**config.mk**
```make
export PLATFORM = ihp-sg13g2
export DESIGN_NAME = instr_fetch_unit
export DESIGN_NICKNAME = d
export VERILOG_FILES = /design/src/rtl/instr_fetch_unit.sv
export SDC_FILE = /design/constraint.sdc
export NUM_CORES = 1
export LEC_CHECK = 0
export BUFFER_PORTS_ARGS = -buffer_cell sg13g2_buf_2
export CORE_MARGIN = 17
export CORE_UTILIZATION = 57
export CTS_CLUSTER_DIAMETER = 50
export DETAILED_ROUTE_END_ITERATION = 10
export PLACE_DENSITY_LB_ADDON = 0.2
export SYNTH_ARGS = -nofsm -noshare
export SYNTH_HDL_FRONTEND = slang
export SYNTH_SLANG_ARGS = --single-unit
```
**constraint.sdc**
```tcl
create_clock -name clk -period 2.62 [get_ports clk]
set_clock_uncertainty 0.15 [all_clocks]
set_input_delay 0 -clock clk [delete_from_list [all_inputs] [get_ports clk]]
set_output_delay 0 -clock clk [all_outputs]
set_load 0.01 [all_outputs]
```
**src/rtl/instr_fetch_unit.sv**
```systemverilog
// Instruction fetch unit: owns PC and IR, fetches the word at PC over a
// level req/ack instruction-memory handshake and aborts hung fetches.
module instr_fetch_unit #(
    parameter logic [15:0] RESET_PC = 16'h0000,
    parameter int unsigned TIMEOUT  = 16
) (
    input  logic        clk,
    input  logic        rst,
    input  logic        fetch_req,
    input  logic        pc_we,
    input  logic [15:0] next_pc,
    output logic [15:0] PC,
    output logic [15:0] IR,
    output logic        ins_valid,
    output logic        busy,
    output logic        fetch_err,
    output logic        imem_req,
    output logic [15:0] imem_addr,
    input  logic        imem_ack,
    input  logic [15:0] imem_rdata
);

    localparam int unsigned        W       = 16;
    localparam int unsigned        CNT_W   = 16;
    localparam bit                 TO_EN   = (TIMEOUT != 0);
    localparam logic [CNT_W-1:0]   TO_LAST = TO_EN ? CNT_W'(TIMEOUT - 1) : '0;

    typedef enum logic {
        S_IDLE = 1'b0,
        S_REQ  = 1'b1
    } state_e;

    state_e           state_q, state_d;
    logic [CNT_W-1:0] cnt_q, cnt_d;
    logic [W-1:0]     pc_q, pc_d;
    logic [W-1:0]     ir_q, ir_d;
    logic [W-1:0]     addr_q, addr_d;
    logic             req_q, req_d;
    logic             busy_q, busy_d;
    logic             valid_q, valid_d;
    logic             err_q, err_d;
    logic             timeout_hit_c;

    // Final wait cycle of an unanswered request; an ack in this cycle still wins.
    assign timeout_hit_c = TO_EN && (cnt_q == TO_LAST);

    // State register and all registered outputs.
    always_ff @(posedge clk) begin
        if (rst) begin
            state_q <= S_IDLE;
            cnt_q   <= '0;
            pc_q    <= RESET_PC;
            ir_q    <= '0;
            addr_q  <= '0;
            req_q   <= 1'b0;
            busy_q  <= 1'b0;
            valid_q <= 1'b0;
            err_q   <= 1'b0;
        end else begin
            state_q <= state_d;
            cnt_q   <= cnt_d;
            pc_q    <= pc_d;
            ir_q    <= ir_d;
            addr_q  <= addr_d;
            req_q   <= req_d;
            busy_q  <= busy_d;
            valid_q <= valid_d;
            err_q   <= err_d;
        end
    end

    // Next-state: start on fetch_req, finish on ack or timeout.
    always_comb begin
        state_d = state_q;
        case (state_q)
            S_IDLE: begin
                if (fetch_req) begin
                    state_d = S_REQ;
                end
            end
            S_REQ: begin
                if (imem_ack || timeout_hit_c) begin
                    state_d = S_IDLE;
                end
            end
            default: state_d = S_IDLE;
        endcase
    end

    // Next values of the registered outputs, counter and datapath registers.
    always_comb begin
        cnt_d   = cnt_q;
        ir_d    = ir_q;
        addr_d  = addr_q;
        valid_d = 1'b0;
        err_d   = 1'b0;
        req_d   = (state_d == S_REQ);
        busy_d  = (state_d == S_REQ);
        pc_d    = pc_we ? next_pc : pc_q;
        case (state_q)
            S_IDLE: begin
                if (fetch_req) begin
                    addr_d = pc_q;
                    cnt_d  = '0;
                end
            end
            S_REQ: begin
                if (imem_ack) begin
                    ir_d    = imem_rdata;
                    valid_d = 1'b1;
                end else if (timeout_hit_c) begin
                    err_d = 1'b1;
                end else if (TO_EN) begin
                    cnt_d = cnt_q + CNT_W'(1);
                end
            end
            default: ;
        endcase
    end

    assign PC        = pc_q;
    assign IR        = ir_q;
    assign ins_valid = valid_q;
    assign busy      = busy_q;
    assign fetch_err = err_q;
    assign imem_req  = req_q;
    assign imem_addr = addr_q;

endmodule

```
Word-level counts from Yosys, hierarchy flattened. Index checks and enable logic that the tools add are counted.

Add/sub/neg operators: 1. Eq/ne operators: 4. Multiplexer cells: 9. Bitwise operators: 1. Reductions and logical operators: 6.

Operators by type and width (count): two-way mux 16 bit (3); one-hot mux 16 bit (2 select lines) (1); adder 16 x 1 -> 16 bit, second input constant (1); equality test 16 x 4 -> 1 bit, second input constant (1); inequality test 2 bit, second input constant (3); two-way mux 1 bit (4); AND reduction 2 bit (2); AND reduction 3 bit (1); OR reduction 3 bit (1); one-hot mux 1 bit (2 select lines) (1); OR reduction 2 bit (1); logical OR 1 bit (1); NOT 1 bit (1).

Register bits after elaboration: 67. Bits of input ports: 37. Output and inout port bits: 52. Word-level logic and storage cells: 28.

Longest topological paths before layout. Gate-level depths: netlist of run 1.

Word-level depth: 4. Gate-level depth with buffers: 6. Mapped depth without buffers: 4.

Worst setup path after synthesis of run 1. OpenSTA, ideal clock, no wires.

Kind: register to register. Start point: register busy (netlist name). End point: register cnt_q[13]. Setup time: 122 ps. Arrival: 925 ps. Required time: 2348 ps. Setup slack: 1423 ps. Stages on the path, launching flop included: 7. Buffers on the path: 2. Period minus slack after synthesis: 1197 ps. Cell sequence: dfrbpq_1 > nor2b_1 > buf_8 > nand3_1 > buf_4 > nor3_2 > mux2_1.

RTL lines: end signal, assigned (line 61) `cnt_q <= cnt_d;`; end, declared (line 34) `logic [CNT_W-1:0] cnt_q, cnt_d;`.

==> results of run 1 <==
## cell type report
type	instances	area share
Multi-Input combinational cell	224	0.237
Clock inverter	13	0.00826
Timing Repair Buffer	191	0.265
Sequential cell	67	0.383
Tie cell	67	0.0568
Inverter	6	0.00381
Clock buffer	17	0.0458
## state kept, by name (all words and copies together), names as in the netlist
register and flops:
fetch_err 1, cnt_q 16, imem_addr 16, ins_valid 1, PC 16, busy 1
IR 16
## timing repair
action / CTS / global route
hold endpoints to repair: 61 / 0
gates resized for setup: 0 / 0
hold buffers: 80 / 0
setup buffers: 0 / 0
## worst reg2reg max path: stages (launching register included)
cell           delay, ns
dfrbpq_1            0.24
and2_1              0.20
buf_1               0.17
nand2_1             0.07
dlygate4sd3_1       0.38
a21oi_1             0.10
dlygate4sd3_1       0.42
## through the flow
| step | setup slack (ns) | hold WS (ns) | power (mW) | instance area (um^2) |
|---|---|---|---|---|
| floorplan | 1.42 | -0.0442 | 1.51 | 6030 |
| global placement | 1.21 | 0.0114 | 1.56 | 6800 |
| detailed placement | 1.14 | 0.0137 | 1.57 | 6800 |
| CTS | 0.904 | 0.0139 | 2.39 | 8570 |
| global route | 0.686 | 0.0764 | 2.50 | 8570 |
| finish | 0.770 | 0.0653 | 2.43 | 8570 |
## synthesized netlist by cell type
cell | n | area share
or4_1 | 1 | 0.0026
nand3_1 | 4 | 0.0065
and4_1 | 1 | 0.0026
nor4_2 | 3 | 0.012
nor2_1 | 12 | 0.016
or3_1 | 3 | 0.0069
nand2b_1 | 19 | 0.031
inv_1 | 6 | 0.0059
nand2_1 | 86 | 0.11
and2_2 | 2 | 0.0039
a21o_1 | 1 | 0.0023
buf_1 | 16 | 0.021
dfrbpq_1 | 67 | 0.59
nand4_1 | 8 | 0.016
buf_8 | 2 | 0.0085
mux2_1 | 3 | 0.0098
xor2_1 | 3 | 0.0078
or2_1 | 1 | 0.0016
nor2b_1 | 3 | 0.0049
nor3_1 | 1 | 0.0016
tiehi | 1 | 0.0013
a221oi_1 | 2 | 0.0052
nor3_2 | 4 | 0.012
a21oi_2 | 1 | 0.0026
o21ai_1 | 5 | 0.0082
and2_1 | 7 | 0.011
a21oi_1 | 53 | 0.087
xnor2_1 | 1 | 0.0026
buf_4 | 2 | 0.0052
buf_2 | 1 | 0.0016
## cells by family after synthesis
family | synth area share
simple gates | 0.240
flops | 0.591
compound gates | 0.105
buf+inv | 0.0421
xor+xnor | 0.0105
mux | 0.00980
other cells | 0.00131
## routing by layer
layer / vias to the layer above / wire [um]
Metal4: 2 / 2240
Metal1: 1564 / -
Metal2: 1710 / 9280
Metal5: - / 0
Metal3: 302 / 5850
## power by group
part	total [mW]	switching [mW]	internal (mW)
combinational	0.203	0.0966	0.107
clock	0.788	0.314	0.474
sequential	1.44	0.0164	1.42
total	2.43	0.427	2.00
## placed cells by master, fill, tap and decap left out, types with 8 or more instances in the layout
cell type,instances
buf_1,23
nand2b_1,19
tiehi,67
nand2_1,86
nand4_1,8
buf_8,16
dfrbpq_1,67
inv_1,19
nor2_1,12
buf_2,88
dlygate4sd3_1,80
a21oi_1,53
## worst paths after layout
check,slack [ns],depth (start not counted),startpoint,end
setup reg to reg,0.77,6,busy,IR[12]
hold / removal,0.07,5,pc_we,PC[3]
setup / recovery,0.77,6,busy,IR[12]
hold reg to reg,0.16,2,imem_addr[0],imem_addr[0]
==> impl_metrics.yaml, run 1 <==
logic_synthesis:
  ys_warn_count: 1
  syn_inst: 319
  ys_seq_area_frac: 0.591
  syn_area_um2: 5550
  ys_seq_elements: 67
  synth.avg_cell_area_um2: 17.4
  ys_types: 30
worst_setup_path:
  end_kind: "flip-flop"
  critPathLaunchType: "flip-flop"
  cp_top_family: "buffers and inverters"
  crit_fanout: 7
  critPathMaxStageDelay_ns: 0.42
  slowest_stage: "dlygate4sd3_1"
  cp.required_ns: 2.68
  path_cells: "and2_1 -> buf_1 -> nand2_1 -> dlygate4sd3_1 -> a21oi_1 -> dlygate4sd3_1"
  crit_buf_inv: 3
  critPathKind: "reg2reg"
  crit_path_frequent_cell: "dlygate4sd3_1"
  arrival_ns: 1.91
layout:
  area.sequential_um2: 3280
  fillers: 205
  multiInputGateArea_um2: 2030
  antenna_cells: 0
  final_cell_count_no_fill: 585
  nets: 611
  syn_to_final_growth_pct: 54.2
  utilization: 0.921
  drive_above_1_share: 0.197
floorplanning:
  io-pin-count: 89
  start_util: 0.597
  row_count: 25
  dieArea_um2: 17600
  die_h_um: 133
  core_um2: 9300
  tap_cells: 0
  die_x_um: 133
clocking:
  root_buffer: "buf_4"
  cts_made_buffers: 17
  clock-sinks: 67
  clock_path_buffers: 2
  clk_pin_slew_worst_paths_ns: 0.04
  cts_tree: "built"
  clock_latency_ns: 0.33
  h-tree-depth: 4
grt:
  globalRoutemetal4Util: 0.0218
  grt_util_metal2: 0.402
  busiest_layer: "Metal2"
  grt_pass1_wl_um: 26400
  first_global_vias: 3453
  antenna_found_initial: 0
  grt_max_degree: 17
  grtUsagemetal3: 0.164
  grt_overflow: 0
  grt_use_total: 0.139
drt:
  drtPass1Iterations: 5
  drt-total-wl_um: 17400
  wl_per_cell_um: 29.7
  drt_iter0_drc: 426
  ant_nets: 0
  vias: 3578
  drc: 0
  viasPerCell: 6.12
timing:
  maxSlewHeadroom: 0.870
  slew_violations: 0
  hold_viol_final: 0
  rsz0062_at_grt: "false"
  fin_setup_tns_ns: 0
  drv_fanout: 1
  worst_pin_slew_ns: 0.326
  period_share: 0.706
  period_needed_ns: 1.85
  setup_viol: 0
  max_freq_ghz: 0.541
placement:
  hpwl_um: 8320
  dp.cells: 475
  io_buffers: 88
  gp_congestion: 0.517
min_path:
  min_path_type: "in2reg"
flow_run:
  maxCapViolations: 0
status:
  outcome: "finished with violations"
  violations: "fanout limit"
power:
  leakagePower_nw: 139
  p_per_area_nw_per_um2: 283
  peakVddDrop_mv: 4.03
No activity file was read; power rests on OpenSTA's default activity.
==> run 2: changes to the inputs <==
--- a/config.mk
+++ b/config.mk
@@ -7,7 +7,7 @@
 export LEC_CHECK = 0
 export BUFFER_PORTS_ARGS = -buffer_cell sg13g2_buf_2
 export CORE_MARGIN = 17
-export CORE_UTILIZATION = 57
+export CORE_UTILIZATION = 53
 export CTS_CLUSTER_DIAMETER = 50
 export DETAILED_ROUTE_END_ITERATION = 10
 export PLACE_DENSITY_LB_ADDON = 0.2
==> constraint.sdc (replaced) <==
create_clock -name clk -period 1.9 [get_ports clk]
set_clock_uncertainty 0.15 [all_clocks]
set_input_delay 0 -clock clk [delete_from_list [all_inputs] [get_ports clk]]
set_output_delay 0 -clock clk [all_outputs]
set_load 0.01 [all_outputs]
==> impl_metrics.yaml, run 2 (synthesis results as in run 1) <==
layout:
  multiInputGateArea_um2: 2030
  antenna_cells: 0
  final_common_cell: "buf_2"
  syn_to_final_growth_pct: 54.6
  fillers: 305
  area.sequential_um2: 3280
  nets: 612
  drive_above_1_share: 0.198
  final_cell_mix: "89 x buf_2, 86 x nand2_1, 81 x dlygate4sd3_1"
drt:
  viasPerCell: 5.59
  wl_per_cell_um: 25.9
  drt_iter0_drc: 360
  drtPass1Iterations: 5
  drc: 0
  vias: 3274
  drt-total-wl_um: 15200
  ant_nets: 0
  wl_metal2_um: 8340
  wl_metal3_um: 5200
  wl_metal4_um: 1640
worst_setup_path:
  slowest_stage: "dlygate4sd3_1"
  r2r_cells: 6
  critPathLaunchType: "flip-flop"
  crit_path_frequent_cell: "dlygate4sd3_1"
  end_kind: "flip-flop"
  crit_fanout: 7
  critPathKind: "reg2reg"
  arrival_ns: 1.89
  path_cells: "and2_1 -> buf_1 -> nand2_1 -> dlygate4sd3_1 -> a21oi_1 -> dlygate4sd3_1"
  critPathMaxStageDelay_ns: 0.40
  cp.required_ns: 1.96
timing:
  max_freq_ghz: 0.545
  fin_setup_tns_ns: 0
  period_needed_ns: 1.84
  drv_fanout: 1
  setup_slack_ns: 0.0649
  worst_pin_slew_ns: 0.381
  hold_viol_final: 0
  rsz0062_at_grt: "false"
  period_share: 0.966
  maxSlewHeadroom: 0.848
  slew_violations: 0
  setup_viol: 0
floorplanning:
  core_um2: 10000
  tap_cells: 0
  dieArea_um2: 18600
  row_count: 26
  die_h_um: 136
  start_util: 0.555
  die_x_um: 136
  io-pin-count: 89
clocking:
  cts_resized: 0
  cts_made_buffers: 17
  clock-sinks: 67
  clock_latency_ns: 0.33
  clk_pin_slew_worst_paths_ns: 0.03
  h-tree-depth: 4
  clock_path_buffers: 2
  root_buffer: "buf_4"
  cts_tree: "built"
power:
  p_per_area_nw_per_um2: 389
  peakVddDrop_mv: 4.75
  leakagePower_nw: 173
grt:
  grt_max_degree: 17
  grt_use_total: 0.117
  globalRoutemetal4Util: 0.0267
  grtUsagemetal3: 0.142
  busiest_layer: "Metal2"
  grt_overflow: 0
  first_global_vias: 3365
  grt_pass1_wl_um: 23400
  antenna_found_initial: 0
  grt_util_metal2: 0.327
flow_run:
  maxCapViolations: 0
placement:
  dp_slack_ns: 0.468
  hpwl_um: 8160
  gp_congestion: 0.522
  io_buffers: 88
status:
  outcome: "finished with violations"
  violations: "fanout limit"
min_path:
  min_path_cells: 3
  min_path_type: "in2reg"
-- run 2: where the power goes --
part / switching, mW / total [mW] / internal (mW)
Sequential: 0.0210 / 1.98 / 1.96
Combinational: 0.125 / 0.274 / 0.149
Clock: 0.428 / 1.08 / 0.654
Total: 0.574 / 3.34 / 2.76
-- run 2: per-layer routing --
| metal | part of all wire | vias to the layer above |
|---|---|---|
| Metal1 | - | 1573 |
| Metal2 | 0.55 | 1500 |
| Metal3 | 0.34 | 198 |
| Metal4 | 0.11 | 3 |
| Metal5 | 0.0017 | - |
-- run 2: per-stage QoR --
stage           util  hold slack [ns]  power [mW]  cells  cell area, um^2
2_1_floorplan      -          -0.0442        2.08    385             6030
3_3_place_gp   0.680           0.0208        2.15    475             6800
3_5_place_dp   0.680           0.0252        2.16    475             6800
4_1_cts        0.858          0.00993        3.30    586             8580
5_1_grt        0.858           0.0655        3.43    586             8580
6_report       0.858           0.0750        3.34    586             8580
-- run 2: worst max-delay path, delay by kind of cell, from the launching register on --
kind / cells / cell delay, ns
buffers and inverters: 3 / 0.98
AND/OR/NAND/NOR: 2 / 0.26
AO/OA/AOI/OAI: 1 / 0.09
flip-flops: 1 / 0.25
-- run 2: cell type report --
cell class              count  area share
clock buffers              17      0.0457
clock inverters            13     0.00824
inverters                   6     0.00380
multi-input cells         224       0.237
flip-flops and latches     67       0.382
tie cells                  67      0.0566
repair buffers            192       0.267
-- run 2: what timing repair did --
item | CTS | global route
setup buffers | 0 | 0
endpoints found under the setup margin | 0 | 0
endpoints found under the hold margin | 51 | 0
hold buffers | 81 | 0
-- run 2: final timing paths --
path	slack, ns	startpoint	end
max	0.06	busy	IR[15]
min	0.07	rst	cnt_q[14]
min reg2reg	0.15	IR[13]	IR[13]
max reg2reg	0.06	busy	IR[15]
==> run 3: changes to the inputs <==
--- a/config.mk
+++ b/config.mk
@@ -7,7 +7,7 @@
 export LEC_CHECK = 0
 export BUFFER_PORTS_ARGS = -buffer_cell sg13g2_buf_2
 export CORE_MARGIN = 17
-export CORE_UTILIZATION = 53
+export CORE_UTILIZATION = 48
 export CTS_CLUSTER_DIAMETER = 50
 export DETAILED_ROUTE_END_ITERATION = 10
 export PLACE_DENSITY_LB_ADDON = 0.2
==> constraint.sdc (replaced) <==
create_clock -name clk -period 1.55 [get_ports clk]
set_clock_uncertainty 0.15 [all_clocks]
set_input_delay 0 -clock clk [delete_from_list [all_inputs] [get_ports clk]]
set_output_delay 0 -clock clk [all_outputs]
set_load 0.01 [all_outputs]
==> impl_metrics.yaml, run 3 (synthesis results as in run 1) <==
status:
  outcome: "finished with violations"
  violations: "fanout limit"
layout:
  fin_area_um2: 8310
  final_common_cell: "buf_2"
  nets: 598
  final_cell_mix: "89 x buf_2, 86 x nand2_1, 67 x dfrbpq_1, 67 x tiehi, 62 x dlygate4sd3_1"
  fillers: 447
  drive_above_1_share: 0.205
  syn_to_final_growth_pct: 49.7
  antenna_cells: 0
timing:
  maxSlewHeadroom: 0.896
  period_share: 0.950
  rsz0062_at_grt: "false"
  max_freq_ghz: 0.679
  drv_fanout: 1
  period_needed_ns: 1.47
  worst_pin_slew_ns: 0.262
  fin_setup_tns_ns: 0
  slew_violations: 0
  setup_slack_ns: 0.0775
  hold_viol_final: 0
  setup_viol: 0
clocking:
  clk_pin_slew_worst_paths_ns: 0.03
  clock_latency_ns: 0.33
  root_buffer: "buf_4"
  clock-sinks: 67
  cts_tree: "built"
  clock_path_buffers: 2
  cts_made_buffers: 17
  h-tree-depth: 4
floorplanning:
  dieArea_um2: 20000
  die_x_um: 142
  row_count: 27
  core_um2: 10900
  tap_cells: 0
  die_h_um: 142
  io-pin-count: 89
  start_util: 0.508
drt:
  wl_metal2_um: 7330
  wl_metal3_um: 4710
  drc: 0
  ant_nets: 0
  drt-total-wl_um: 12500
  wl_metal4_um: 491
  drtPass1Iterations: 4
  vias: 2963
  viasPerCell: 5.18
  drt_iter0_drc: 216
  wl_per_cell_um: 21.9
worst_setup_path:
  end_kind: "flip-flop"
  arrival_ns: 1.53
  r2r_start: "cnt_q[11]"
  critPathMaxStageDelay_ns: 0.37
  rrSetupSlack_ns: 0.08
  slowest_stage: "dlygate4sd3_1"
  r2r_end: "busy"
  critPathKind: "reg2reg"
  r2r_cells: 5
  worstSetupStartpoint: "cnt_q[11]"
  crit_fanout: 6
  path_cells: "nor4_2 -> nand4_1 -> a21oi_1 -> nor2_1 -> dlygate4sd3_1"
  critPathLaunchType: "flip-flop"
  cp.required_ns: 1.61
grt:
  grt_overflow: 0
  grt_use_total: 0.0899
  first_global_vias: 3020
  antenna_found_initial: 0
  grt_pass1_wl_um: 20000
  grt_max_degree: 17
min_path:
  min_delay_worst_endpoint: "cnt_q[14]"
  hp-start: "rst"
  min_path_cells: 3
  min_path_type: "in2reg"
flow_run:
  maxCapViolations: 0
power:
  power_mw: 4.01
  leakagePower_nw: 229
  p_per_area_nw_per_um2: 483
  peakVddDrop_mv: 7.81
placement:
  place_area_um2: 6820
  hpwl_um: 8100
  dp_slack_ns: 0.267
  gp_congestion: 0.529
  io_buffers: 88
run 3: how the worst max path moves through the flow:
stage / end / slack [ns] / depth (start not counted)
floorplan: cnt_q[13] / 0.35 / 6
global placement: cnt_q[11] / 0.30 / 6
detailed placement: cnt_q[11] / 0.27 / 6
CTS: busy / 0.01 / 5
global route: busy / 0.02 / 5
finish: busy / 0.08 / 5
run 3: what timing repair did:
item | 4_1_cts | 5_1_grt
setup endpoints to repair | 0 | 1
gates resized for setup | 0 | 1
hold endpoints to repair | 50 | 0
setup buffers | 0 | 2
hold buffers | 62 | 0
run 3: critical path, delay by kind of cell, from the launching register on:
family                 cells  cell delay, ns
flip-flops                 1            0.23
AND/OR/NAND/NOR            3            0.46
buffers and inverters      1            0.37
AO/OA/AOI/OAI              1            0.14
run 3: cell type report:
| type | instances | area, um^2 | share of cell area |
|---|---|---|---|
| Multi-Input combinational cell | 224 | 2030 | 0.244 |
| Clock inverter | 13 | 70.8 | 0.00851 |
| Tie cell | 67 | 486 | 0.0585 |
| Timing Repair Buffer | 178 | 2020 | 0.243 |
| Clock buffer | 17 | 392 | 0.0472 |
| Sequential cell | 67 | 3280 | 0.395 |
| Inverter | 6 | 32.7 | 0.00393 |
run 3: power breakdown:
group,total [mW],switching (mW),internal [mW]
clock,1.28,0.479,0.801
sequential,2.42,0.0228,2.40
combinational,0.308,0.141,0.167
run 3: per-stage QoR:
step           hold slack, ns  cells   util
2_1_floorplan         -0.0442    385      -
3_3_place_gp           0.0209    478  0.624
3_5_place_dp           0.0230    478  0.624
4_1_cts                0.0137    570  0.759
5_1_grt                0.0519    572  0.761
6_report               0.0538    572  0.761
run 3: metal layers:
layer,global-route usage,part of all wire,up-vias
Metal5,0,0.00056,-
Metal4,0,0.039,2
Metal3,0.125,0.38,92
Metal2,0.249,0.58,1329
Metal1,-,-,1540
